==> src/rtl/rsa_pkg.sv <==
// Shared types and helpers for the RSA byte-stream loader.
package rsa_pkg;

    localparam int unsigned BYTE_W = 8;

    typedef enum logic [1:0] {
        LOAD,
        ISSUE,
        WAIT,
        DRAIN
    } loader_state_t;

    function automatic int unsigned nbytes(input int unsigned width);
        return width / BYTE_W;
    endfunction

endpackage

==> src/rtl/rsa_byte_serializer.sv <==
// Parallel WIDTH-bit load, then an MSB-first byte stream with valid/ready handshake.
module rsa_byte_serializer
    import rsa_pkg::*;
#(
    parameter int unsigned WIDTH = 32
) (
    input  logic              clk,
    input  logic              rst,
    input  logic              load_i,
    input  logic [WIDTH-1:0]  data_i,
    input  logic              out_ready_i,
    output logic              out_valid_o,
    output logic [BYTE_W-1:0] out_data_o,
    output logic              last_xfer_c
);

    localparam int unsigned NBYTES = nbytes(WIDTH);
    localparam int unsigned CNT_W  = $clog2(NBYTES + 1);

    logic [WIDTH-1:0] shift_q, shift_d;
    logic [CNT_W-1:0] cnt_q, cnt_d;
    logic             valid_q, valid_d;
    logic             xfer;

    always_comb begin
        shift_d     = shift_q;
        cnt_d       = cnt_q;
        valid_d     = valid_q;
        xfer        = valid_q && out_ready_i;
        last_xfer_c = xfer && (cnt_q == CNT_W'(1));
        if (load_i) begin
            shift_d = data_i;
            cnt_d   = CNT_W'(NBYTES);
            valid_d = 1'b1;
        end else if (xfer) begin
            shift_d = {shift_q[WIDTH-BYTE_W-1:0], {BYTE_W{1'b0}}};
            cnt_d   = cnt_q - CNT_W'(1);
            valid_d = (cnt_q != CNT_W'(1));
        end
    end

    always_ff @(posedge clk) begin
        if (rst) begin
            shift_q <= '0;
            cnt_q   <= '0;
            valid_q <= 1'b0;
        end else begin
            shift_q <= shift_d;
            cnt_q   <= cnt_d;
            valid_q <= valid_d;
        end
    end

    assign out_valid_o = valid_q;
    assign out_data_o  = shift_q[WIDTH-1 -: BYTE_W];

endmodule

==> src/rtl/rsa_block_loader.sv <==
// Byte-stream front/back end for the modexp core: assembles blocks, issues jobs, drains results.
// Optional RSA_RANGE_CHECK_EN: drop blocks with m >= n and pulse blk_err instead of issuing.
module rsa_block_loader
    import rsa_pkg::*;
#(
    parameter int unsigned WIDTH = 32
) (
    input  logic              clk,
    input  logic              rst,
    input  logic              key_wr,
    input  logic [WIDTH-1:0]  key_e,
    input  logic [WIDTH-1:0]  key_n,
    output logic              key_valid,
    output logic              key_err,
    input  logic              in_valid,
    output logic              in_ready,
    input  logic [BYTE_W-1:0] in_data,
    output logic              out_valid,
    input  logic              out_ready,
    output logic [BYTE_W-1:0] out_data,
    output logic              busy,
    output logic              blk_err,
    output logic              mx_go,
    output logic [WIDTH-1:0]  mx_m,
    output logic [WIDTH-1:0]  mx_e,
    output logic [WIDTH-1:0]  mx_n,
    input  logic [WIDTH-1:0]  mx_result,
    input  logic              mx_done
);

    localparam int unsigned NBYTES = nbytes(WIDTH);
    localparam int unsigned CNT_W  = $clog2(NBYTES + 1);

    loader_state_t    state_q, state_d;
    logic [CNT_W-1:0] in_cnt_q, in_cnt_d;
    logic [WIDTH-1:0] blk_q, blk_d;
    logic [WIDTH-1:0] key_e_q, key_e_d;
    logic [WIDTH-1:0] key_n_q, key_n_d;
    logic             key_valid_q, key_valid_d;
    logic             key_err_q, key_err_d;
    logic             in_ready_q, in_ready_d;
    logic             busy_q, busy_d;
    logic             mx_go_q, mx_go_d;
    logic             blk_err_q, blk_err_d;

    logic             in_xfer;
    logic             range_ok;
    logic [WIDTH-1:0] blk_nxt;
    logic             ser_load;
    logic             ser_last_c;

    // Next-state, key handling and block assembly
    always_comb begin
        state_d     = state_q;
        in_cnt_d    = in_cnt_q;
        blk_d       = blk_q;
        key_e_d     = key_e_q;
        key_n_d     = key_n_q;
        key_valid_d = key_valid_q;
        key_err_d   = 1'b0;
        mx_go_d     = 1'b0;
        blk_err_d   = 1'b0;
        ser_load    = 1'b0;
        in_xfer     = in_valid && in_ready_q;
        blk_nxt     = {blk_q[WIDTH-BYTE_W-1:0], in_data};
`ifdef RSA_RANGE_CHECK_EN
        range_ok    = (blk_nxt < key_n_q);
`else
        range_ok    = 1'b1;
`endif

        unique case (state_q)
            LOAD: begin
                if (key_wr && (in_cnt_q == '0)) begin
                    if (key_n < WIDTH'(2)) begin
                        key_err_d   = 1'b1;
                        key_valid_d = 1'b0;
                    end else begin
                        key_e_d     = key_e;
                        key_n_d     = key_n;
                        key_valid_d = 1'b1;
                    end
                end
                if (in_xfer) begin
                    blk_d = blk_nxt;
                    if (in_cnt_q == CNT_W'(NBYTES - 1)) begin
                        in_cnt_d  = '0;
                        state_d   = ISSUE;
                        // go/err are decided here so both are registered into ISSUE
                        mx_go_d   = range_ok;
                        blk_err_d = !range_ok;
                    end else begin
                        in_cnt_d = in_cnt_q + CNT_W'(1);
                    end
                end
            end
            ISSUE:   state_d = mx_go_q ? WAIT : LOAD;
            WAIT: begin
                if (mx_done) begin
                    ser_load = 1'b1;
                    state_d  = DRAIN;
                end
            end
            DRAIN: begin
                if (ser_last_c) begin
                    state_d = LOAD;
                end
            end
            default: state_d = LOAD;
        endcase

        in_ready_d = (state_d == LOAD) && key_valid_d;
        busy_d     = (state_d != LOAD);
    end

    always_ff @(posedge clk) begin
        if (rst) begin
            state_q     <= LOAD;
            in_cnt_q    <= '0;
            blk_q       <= '0;
            key_e_q     <= '0;
            key_n_q     <= '0;
            key_valid_q <= 1'b0;
            key_err_q   <= 1'b0;
            in_ready_q  <= 1'b0;
            busy_q      <= 1'b0;
            mx_go_q     <= 1'b0;
            blk_err_q   <= 1'b0;
        end else begin
            state_q     <= state_d;
            in_cnt_q    <= in_cnt_d;
            blk_q       <= blk_d;
            key_e_q     <= key_e_d;
            key_n_q     <= key_n_d;
            key_valid_q <= key_valid_d;
            key_err_q   <= key_err_d;
            in_ready_q  <= in_ready_d;
            busy_q      <= busy_d;
            mx_go_q     <= mx_go_d;
            blk_err_q   <= blk_err_d;
        end
    end

    rsa_byte_serializer #(
        .WIDTH(WIDTH)
    ) u_ser (
        .clk        (clk),
        .rst        (rst),
        .load_i     (ser_load),
        .data_i     (mx_result),
        .out_ready_i(out_ready),
        .out_valid_o(out_valid),
        .out_data_o (out_data),
        .last_xfer_c(ser_last_c)
    );

    // Key and block registers only change in LOAD, so operands hold through a job
    assign mx_m      = blk_q;
    assign mx_e      = key_e_q;
    assign mx_n      = key_n_q;
    assign mx_go     = mx_go_q;
    assign key_valid = key_valid_q;
    assign key_err   = key_err_q;
    assign in_ready  = in_ready_q;
    assign busy      = busy_q;
    assign blk_err   = blk_err_q;

endmodule

==> config.mk <==
export PLATFORM = ihp-sg13g2
export DESIGN_NAME = rsa_block_loader
export DESIGN_NICKNAME = d
export VERILOG_FILES = /design/src/rtl/rsa_pkg.sv /design/src/rtl/rsa_byte_serializer.sv /design/src/rtl/rsa_block_loader.sv
export SDC_FILE = /design/constraint.sdc
export NUM_CORES = 1
export LEC_CHECK = 0
export ABC_AREA = 1
export BUFFER_PORTS_ARGS = -buffer_cell sg13g2_buf_2
export CAP_MARGIN = 30
export CORE_AREA = 35 35 170 306
export DETAILED_ROUTE_END_ITERATION = 16
export DIE_AREA = 0 0 205 341
export GPL_TIMING_DRIVEN = 0
export PLACE_DENSITY = 0.58
export SLEW_MARGIN = 20
export SYNTH_ARGS = -nofsm -noshare
export SYNTH_HDL_FRONTEND = slang
export SYNTH_HIERARCHICAL = 1
export SYNTH_SLANG_ARGS = --single-unit
==> constraint.sdc <==
create_clock -name clk -period 1.4 [get_ports clk]
set_input_delay 0.14 -clock clk [delete_from_list [all_inputs] [get_ports clk]]
set_output_delay 0.14 -clock clk [all_outputs]
set_load 0.02 [all_outputs]
==> results of run 1 <==
through the flow:
step                hold WS [ps]  std cells  cell area (µm²)
floorplan                  254.4       1076            15180
global placement           276.6       1294            17160
detailed placement         287.0       1341            17500
CTS                        6.011       1497            20650
global route               10.67       1499            20780
finish                     29.94       1499            20780
cells by family after synthesis:
kind of cell	synth area share, %
buf+inv	14.89
simple gates	27.66
compound gates	8.196
other cells	0.1537
flops	49.10
where the power goes:
part           internal (W)  switching, W  total (W)
clock               0.00342       0.00152    0.00494
combinational      0.000761      0.000680    0.00144
sequential          0.00576     0.0000736    0.00584
total               0.00994       0.00227     0.0122
final cells by class:
class | count | area (µm²) | share of cell area (%)
Clock buffer | 49 | 1504 | 7.238
Sequential cell | 142 | 6958 | 33.48
Inverter | 186 | 1049 | 5.047
Buffer | 55 | 1061 | 5.108
Timing Repair Buffer | 360 | 3999 | 19.24
Multi-Input combinational cell | 550 | 5095 | 24.52
Clock inverter | 14 | 76.20 | 0.3667
Tie cell | 143 | 1038 | 4.994
path summary, 6_finish.rpt:
kind | slack (ps) | startpoint | cells after the start | to
worst min register to register | 290 | in_cnt_q[1]$_SDFFE_PP0P_ | 2 | in_cnt_q[1]$_SDFFE_PP0P_
worst max register to register | 100 | in_cnt_q[1]$_SDFFE_PP0P_ | 11 | mx_n[9]$_SDFFE_PP0P_
worst min-delay path | 30 | mx_result[25] | 5 | u_ser/shift_q[25]$_SDFFE_PP0P_
worst max-delay path | 100 | in_cnt_q[1]$_SDFFE_PP0P_ | 11 | mx_n[9]$_SDFFE_PP0P_
Yosys cell counts, drive strengths merged (3+ instances only):
library cell / n
buf: 55
o21ai: 49
nor2b: 77
dfrbpq: 142
inv: 186
nor2: 31
nand2: 301
nor3: 5
nand3: 3
a21oi: 79
state kept, by name (all words and copies together) (netlist names):
register / cells
mx_e: 32
mx_m: 32
mx_n: 32
u_ser/shift_q: 32
in_cnt_q: 3
u_ser/cnt_q: 3
state_q: 2
busy: 1
in_ready: 1
key_err: 1
key_valid: 1
mx_go: 1
u_ser/out_valid_o: 1
metal layers:
| layer | GRT usage, % | wire [µm] |
|---|---|---|
| Metal5 | 0 | 7 |
| Metal4 | 0 | 454 |
| Metal2 | 17.32 | 20070 |
| Metal3 | 10.94 | 16270 |
what timing repair did:
item / CTS / global route
hold buffers: 93 / 1
endpoints found under the setup margin: 91 / 80
endpoints found under the hold margin: 93 / 1
setup buffers: 0 / 1
resized for setup: 16 / 25
worst register-to-register path: stages (launching register included):
cell	delay [ps]
dfrbpq_1	180
nand2b_2	110
nor2_2	50
and2_2	120
nor2b_2	180
buf_16	110
buf_8	110
buf_16	90
buf_4	120
nand2_2	60
nand2_2	30
nor2b_2	30
==> flow_metrics.tcl, run 1 <==
set metrics [dict create \
    cts_buffer_depth 3 \
    dieArea_mm2 0.06991 \
    tns_ps 0 \
    post-dp-hpwl_um 29530 \
    synth_area_mm2 0.01417 \
    synthCells 936 \
    post-route-period-util_pct 92.68 \
    status "finished, violations left" \
    grt_pass1_wl_um 52930 \
    setup_viol 0 \
    io_pins 221 \
    io_buffers 218 \
    final_util_pct 58.23 \
    relSlewSlack_pct 88.48 \
    clk_pin_slew_ps 30 \
    root_buffer "buf_8" \
    rows 70 \
    ys_seq_elements 142 \
    drc 0 \
    die_x_um 205 \
    drtAntennaViolNets 0 \
    slowest_delay_ps 180 \
    viasPerCell 4.567 \
    vias 6846 \
    crit_buf_inv 4 \
    worstMarginPinSlew_ps 288.8 \
    fillCellCount 1982 \
    path_class "reg2reg" \
    critPathMaxFanout 8 \
    start_util_pct 39.70 \
    drv_slew 0 \
    num_tap_cells 0 \
    wirelength_um 36800 \
    cp-start-kind "register" \
    clk_latency_ps 370 \
    critical_path_arrival_ps 1550 \
    area_delta_synth_final_pct 46.66 \
    routedWlPerCell_um 24.55 \
    overflow 0 \
    antenna_cells 0 \
    cts_max_level 5 \
    die_h_um 341 \
    final_hold_viol_count 0 \
    endpoint_kind "register" \
    antenna_found_initial 0 \
    worst_clock_skew_ps 7.198 \
    required_ps 1660 \
    cap_violations 0 \
    critical-path-top-delay-family "simple AND/OR/NAND/NOR gates" \
    drv_fanout 1 \
    ys_types 26 \
    cts_buffers 49 \
    final_nets 1597 \
    drive_gt1_share_pct 35.22 \
    final_cell_mix "244 x buf_2, 192 x inv_1, 175 x nand2_1, 142 x tiehi, 141 x dfrbpq_1" \
    grt_use_total_pct 6.912 \
    place_congestion 0.5580 \
    cts_tree "built" \
    drt-pass1-iter-count 4 \
    grt_pass1_vias 7137 \
    rsz0062_at_grt "false" \
    avgSynthCellArea_um2 15.14 \
    post-route-worst-setup-slack_ps 102.5 \
    grt_max_degree 17 \
    final_common_cell "buf_2" \
    yosys_warnings 4 \
    fin_crit_ps 1297 \
    power.total_w 0.01221 \
    synth_ff_type "dfrbpq_1" \
    crit_slowest_cell "dfrbpq_1" \
    path_cells "nand2b_2 > nor2_2 > and2_2 > nor2b_2 > buf_16 > buf_8 > buf_16 > buf_4 > nand2_2 > nand2_2 > nor2b_2" \
    p_leak_nw 1091 \
    synth_top_area_cell "dfrbpq_1" \
    ir_drop_mv 12.40 \
    yosys.area.top_type_share_pct 49.10 \
    synth-seq-area-share_pct 49.10 \
    cts_sinks 142 \
    drt_iter0_drc 237 \
    hp-class "in2reg" \
    violations "max-fanout violations" \
    core_region_area_mm2 0.03569 \
    power.density_mw_per_mm2 587.8 \
    clock.fmax_ghz 0.7707 \
    ys_top_cells_by_area "dfrbpq_1 49%, nand2_2 9.7%, nand2_1 9.0%" \
    place_ws_ps -520.7 \
]
Power figures use the tool's default switching activity.
==> inputs of run 2 (changes only) <==
Settings changed: HOLD_SLACK_MARGIN from default to 0.05.
==> run 2 against run 1 <==
Against the previous run: the flow still finishes with violations (max-fanout violations); non-clock buffer count up 13; maximum frequency up 0.11%; sequential power about the same; via count up 0.96%; hold slack better by 75 ps; flip-flop and latch count unchanged; final cell count up 0.87%; largest power group unchanged.
==> flow_metrics.tcl, run 2 (same netlist as run 1, synthesis figures left out) <==
set metrics [dict create \
    status "finished, violations left" \
    violations "max-fanout violations" \
    grt_pass1_wl_um 53410 \
    final_common_cell "buf_2" \
    drt_iter0_drc 278 \
    critical_path_arrival_ps 1550 \
    post-route-worst-setup-slack_ps 103.9 \
    stdcell_area_mm2 0.02099 \
    cts_tree "built" \
    hp-class "in2reg" \
    cts_buffer_depth 3 \
    drc 0 \
    ir_drop_mv 12.37 \
    cp-start-kind "register" \
    die_x_um 205 \
    place_area_mm2 0.01750 \
    die_h_um 341 \
    required_ps 1650 \
    endpoint_kind "register" \
    p_leak_nw 1085 \
    post-route-period-util_pct 92.58 \
    cap_violations 0 \
    critPathMaxFanout 8 \
    core_region_area_mm2 0.03569 \
    place_ws_ps -520.7 \
    power.density_mw_per_mm2 582.8 \
    drtAntennaViolNets 0 \
    fin_crit_ps 1296 \
    final_hold_viol_count 0 \
    setup_viol 0 \
    grt_use_total_pct 6.960 \
    io_buffers 218 \
    final_util_pct 58.82 \
    drv_slew 0 \
    post-dp-hpwl_um 29530 \
    hold_start "key_n[9]" \
    viasPerCell 4.571 \
    root_buffer "buf_8" \
    r2r_start "in_cnt_q[1]$_SDFFE_PP0P_" \
    tns_ps 0 \
    vias 6912 \
    grt_pass1_vias 7225 \
    clock.fmax_ghz 0.7716 \
    num_tap_cells 0 \
    antenna_found_initial 0 \
    clk_latency_ps 370 \
    worst_clock_skew_ps 7.216 \
    cts_buffers 49 \
    grt_max_degree 17 \
    final_nets 1610 \
    path_class "reg2reg" \
    clk_pin_slew_ps 30 \
    antenna_cells 0 \
    overflow 0 \
    final_cell_mix "244 x buf_2, 192 x inv_1, 175 x nand2_1, 142 x tiehi, 141 x dfrbpq_1" \
    worstMarginPinSlew_ps 289.9 \
    drv_fanout 1 \
    routedWlPerCell_um 24.44 \
    rows 70 \
    drt-pass1-iter-count 5 \
    drive_gt1_share_pct 34.92 \
    place_congestion 0.5580 \
    crit_path_start "in_cnt_q[1]$_SDFFE_PP0P_" \
    dieArea_mm2 0.06991 \
    cts_max_level 5 \
    cts_sinks 142 \
    start_util_pct 39.70 \
    relSlewSlack_pct 88.44 \
    io_pins 221 \
    rsz0062_at_grt "false" \
    area_delta_synth_final_pct 48.16 \
    wirelength_um 36950 \
]
run 2: changes by cell type in the layout (fill, tap and decap cells not counted), sizes merged:
cell	change
dlygate4sd3	+13
run 2: layout make-up:
class / count / area [µm²]
clock buffers: 49 / 1504
repair buffers: 373 / 4211
flip-flops and latches: 142 / 6958
clock inverters: 14 / 76.20
inverters: 186 / 1049
multi-input cells: 550 / 5095
tie cells: 143 / 1038
plain buffers: 55 / 1061
fillers: 1956 / 14700
run 2: power breakdown:
part / internal [W] / switching (W)
Combinational: 0.000780 / 0.000682
Clock: 0.00342 / 0.00152
Sequential: 0.00576 / 0.0000729
Total: 0.00996 / 0.00227
run 2: path summary, 6_finish.rpt:
check                                  end  slack, ps  cells past startpoint
setup reg to reg      mx_n[9]$_SDFFE_PP0P_        100                     11
hold reg to reg   in_cnt_q[1]$_SDFFE_PP0P_        290                      2
setup / recovery      mx_n[9]$_SDFFE_PP0P_        100                     11
hold / removal          key_err$_SDFF_PP0_        110                      8
run 2: repair_timing:
item	in CTS	in global routing
endpoints found under the setup margin	91	80
hold buffers	107	0
setup buffers	0	1
hold endpoints to repair	107	0
gates resized for setup	16	25
run 2: per-layer routing:
metal / track usage, % / routed length, µm
Metal4: 0 / 614
Metal2: 17.53 / 20020
Metal3: 10.95 / 16320
Metal5: 0 / 1
run 2: through the flow:
stage                     std cells  hold slack (ps)  total power, W
final                          1512            105.1         0.01223
after global routing           1512            91.01         0.01265
after CTS                      1511            77.76         0.01230
after detailed placement       1341            287.0        0.007149
after global placement         1294            276.6        0.007091
after floorplan                1076            254.4        0.006664
run 2: critical path, cell delays in order, from the launching register on:
cell	delay, ps
dfrbpq_1	180
nand2b_2	110
nor2_2	50
and2_2	120
nor2b_2	180
buf_16	110
buf_8	110
buf_16	90
buf_4	120
nand2_2	60
nand2_2	30
nor2b_2	30
==> inputs of run 3 (changes only) <==
Settings changed: ABC_AREA 1 to 0, CORE_AREA 35 35 170 306 to 20 20 148 277, DIE_AREA 0 0 205 341 to 0 0 168 297, PLACE_DENSITY 0.58 to 0.6.
==> run 3 against run 2 <==
Against the previous run: the run still ends with max-fanout violations unresolved; sequential share of layout area grew 2.2 points; core utilization grew 2.0 points; routed wire length shrank 10%; highest routed layer is now Metal4.
==> flow_metrics.tcl, run 3 <==
set metrics [dict create \
    status "finished, violations left" \
    violations "max-fanout violations" \
    avgSynthCellArea_um2 18.71 \
    die_h_um 297 \
    setup_viol 0 \
    hp-class "in2reg" \
    final_util_pct 60.83 \
    crit_slowest_cell "dlygate4sd3_1" \
    critical-path-top-delay-family "buffers and inverters" \
    num_tap_cells 0 \
    ys_seq_elements 142 \
    post-route-period-util_pct 96.95 \
    grt_use_total_pct 9.042 \
    ys_types 31 \
    endpoint_kind "register" \
    p_leak_nw 953.8 \
    synth_area_mm2 0.01276 \
    drc 0 \
    fillCellCount 1660 \
    routedWlPerCell_um 26.07 \
    start_util_pct 39.46 \
    register_area_mm2 0.006960 \
    cts_sinks 142 \
    grt_pass1_vias 6876 \
    yosys.area.top_type_share_pct 54.52 \
    worst_clock_skew_ps 7.164 \
    root_buffer "buf_8" \
    relSlewSlack_pct 85.97 \
    path_class "in2reg" \
    synth_top_area_cell "dfrbpq_1" \
    clk_pin_slew_ps 30 \
    path_cells "dlygate4sd3_1 > buf_2 > nor3_1 > and4_1 > a21oi_2 > buf_8 > buf_16 > buf_16 > buf_4 > mux2_1" \
    power.density_mw_per_mm2 599.3 \
    ys_top_cells_by_count "142 x dfrbpq_1, 142 x nor2b_1, 69 x nand2_1, 64 x mux2_1, 59 x a21oi_1" \
    area_delta_synth_final_pct 54.14 \
    io_buffers 218 \
    antenna_found_initial 0 \
    drv_fanout 1 \
    drv_slew 0 \
    worstMarginPinSlew_ps 351.8 \
    multi_input_area_mm2 0.004917 \
    cp-start-kind "input port" \
    place_area_mm2 0.01612 \
    wirelength_um 33080 \
    vias 6435 \
    crit_path_start "key_n[28]" \
    synth_ff_type "dfrbpq_1" \
    grt_pass1_wl_um 49820 \
    crit_buf_inv 6 \
    cts_buffers 49 \
    ys_top_cells_by_area "dfrbpq_1 55%, nor2b_1 10%, mux2_1 9.1%" \
    drtAntennaViolNets 0 \
    hold_start "mx_done" \
    r2r_start "state_q[1]$_SDFF_PP0_" \
    ir_drop_mv 12.52 \
    antenna_cells 0 \
    cts_max_level 5 \
    cap_violations 0 \
    die_x_um 168 \
    final_hold_viol_count 0 \
    fin_crit_ps 1357 \
    yosys_warnings 4 \
    place_congestion 0.5652 \
    required_ps 1650 \
    final_nets 1367 \
    overflow 0 \
    dieArea_mm2 0.04990 \
    final_cell_mix "229 x buf_2, 142 x nor2b_1, 142 x tiehi, 140 x dfrbpq_1, 108 x dlygate4sd3_1" \
    core_region_area_mm2 0.03234 \
    drive_gt1_share_pct 24.67 \
    post-dp-hpwl_um 25870 \
    synthCells 682 \
    crit_path_frequent_cell "buf_16" \
    drt_iter0_drc 301 \
    cts_tree "built" \
    slowest_delay_ps 370 \
    clock.fmax_ghz 0.7367 \
    critical_path_arrival_ps 1610 \
    cts_buffer_depth 3 \
    viasPerCell 5.071 \
    rows 67 \
    stdcell_area_mm2 0.01967 \
    place_ws_ps -741.8 \
    critPathMaxFanout 8 \
    synth-seq-area-share_pct 54.52 \
    clk_latency_ps 370 \
    final_common_cell "buf_2" \
    drt-pass1-iter-count 4 \
    grt_max_degree 17 \
    post-route-worst-setup-slack_ps 42.65 \
    io_pins 221 \
]
run 3: cell types whose count changed after synthesis, sizes merged, moves of 4 or more:
cell	before	now
nor2	31	17
nor4	2	9
inv	186	3
nand4	0	4
a22oi	0	9
mux2	0	64
nand3b	0	24
nand2	301	70
a21oi	79	61
nor2b	77	142
buf	55	62
run 3: cells by family (layout without fill, tap and decap cells):
logic type                after synthesis  count (layout)  synth area share [%]
DFF                                   142             142                 54.52
and+or+nand+nor                       283             283                 20.01
AOI/OAI and AO/OA                     122             122                 8.884
muxes                                  64              64                 9.100
buffers and inverters                  65             512                 6.982
xor gates and xnor gates                3               3                0.3413
other                                   3             143                0.1706
run 3: layer usage:
metal / wire (µm) / track usage, % / up-vias
Metal1: - / - / 3429
Metal2: 18430 / 24.28 / 2903
Metal3: 13910 / 13.09 / 103
Metal4: 735 / 0.09035 / 0
Metal5: 0 / 0 / -
run 3: worst paths after layout:
path / end / slack [ps] / depth (start not counted)
max reg2reg: u_ser/shift_q[24]$_SDFFE_PP0P_ / 110 / 9
min reg2reg: mx_m[24]$_SDFFE_PP0P_ / 290 / 2
min: state_q[0]$_SDFF_PP0_ / 80 / 4
max: mx_n[29]$_SDFFE_PP0P_ / 40 / 10
run 3: tightest hold or removal path: cells and delay by family:
kind	cells	cell delay, ps
buffers and inverters	1	60
AOI/OAI and AO/OA	2	150
and+or+nand+nor	1	70
run 3: area by class of cell:
class,count,area share (%)
tie cells,143,5.276
multi-input cells,472,25.00
plain buffers,62,4.418
inverters,3,0.1107
flip-flops and latches,142,35.38
repair buffers,384,21.78
clock buffers,49,7.647
clock inverters,14,0.3874
run 3: what timing repair did:
action | 4_1_cts | 5_1_grt
pin swaps | 1 | 4
gates cloned | 0 | 0
setup endpoints to repair | 81 | 80
hold buffers | 108 | 0
hold endpoints to repair | 107 | 0
gates resized for setup | 21 | 9
setup buffers | 2 | 5
run 3: through the flow:
stage                     hold WS [ps]  std cells  power, W  setup TNS (ps)
final                            83.97       1269   0.01179               0
after CTS                        52.89       1264   0.01183               0
after global routing             61.46       1269   0.01214          -3.104
after floorplan                  245.8        822  0.006333               0
after detailed placement         291.6       1091  0.006714          -44500
after global placement           285.8       1040  0.006662               0
run 3: report_power, final:
group | switching, W | internal [W]
registers | 0.0000505 | 0.00569
logic | 0.000475 | 0.000657
clock network | 0.00150 | 0.00342
total | 0.00203 | 0.00976
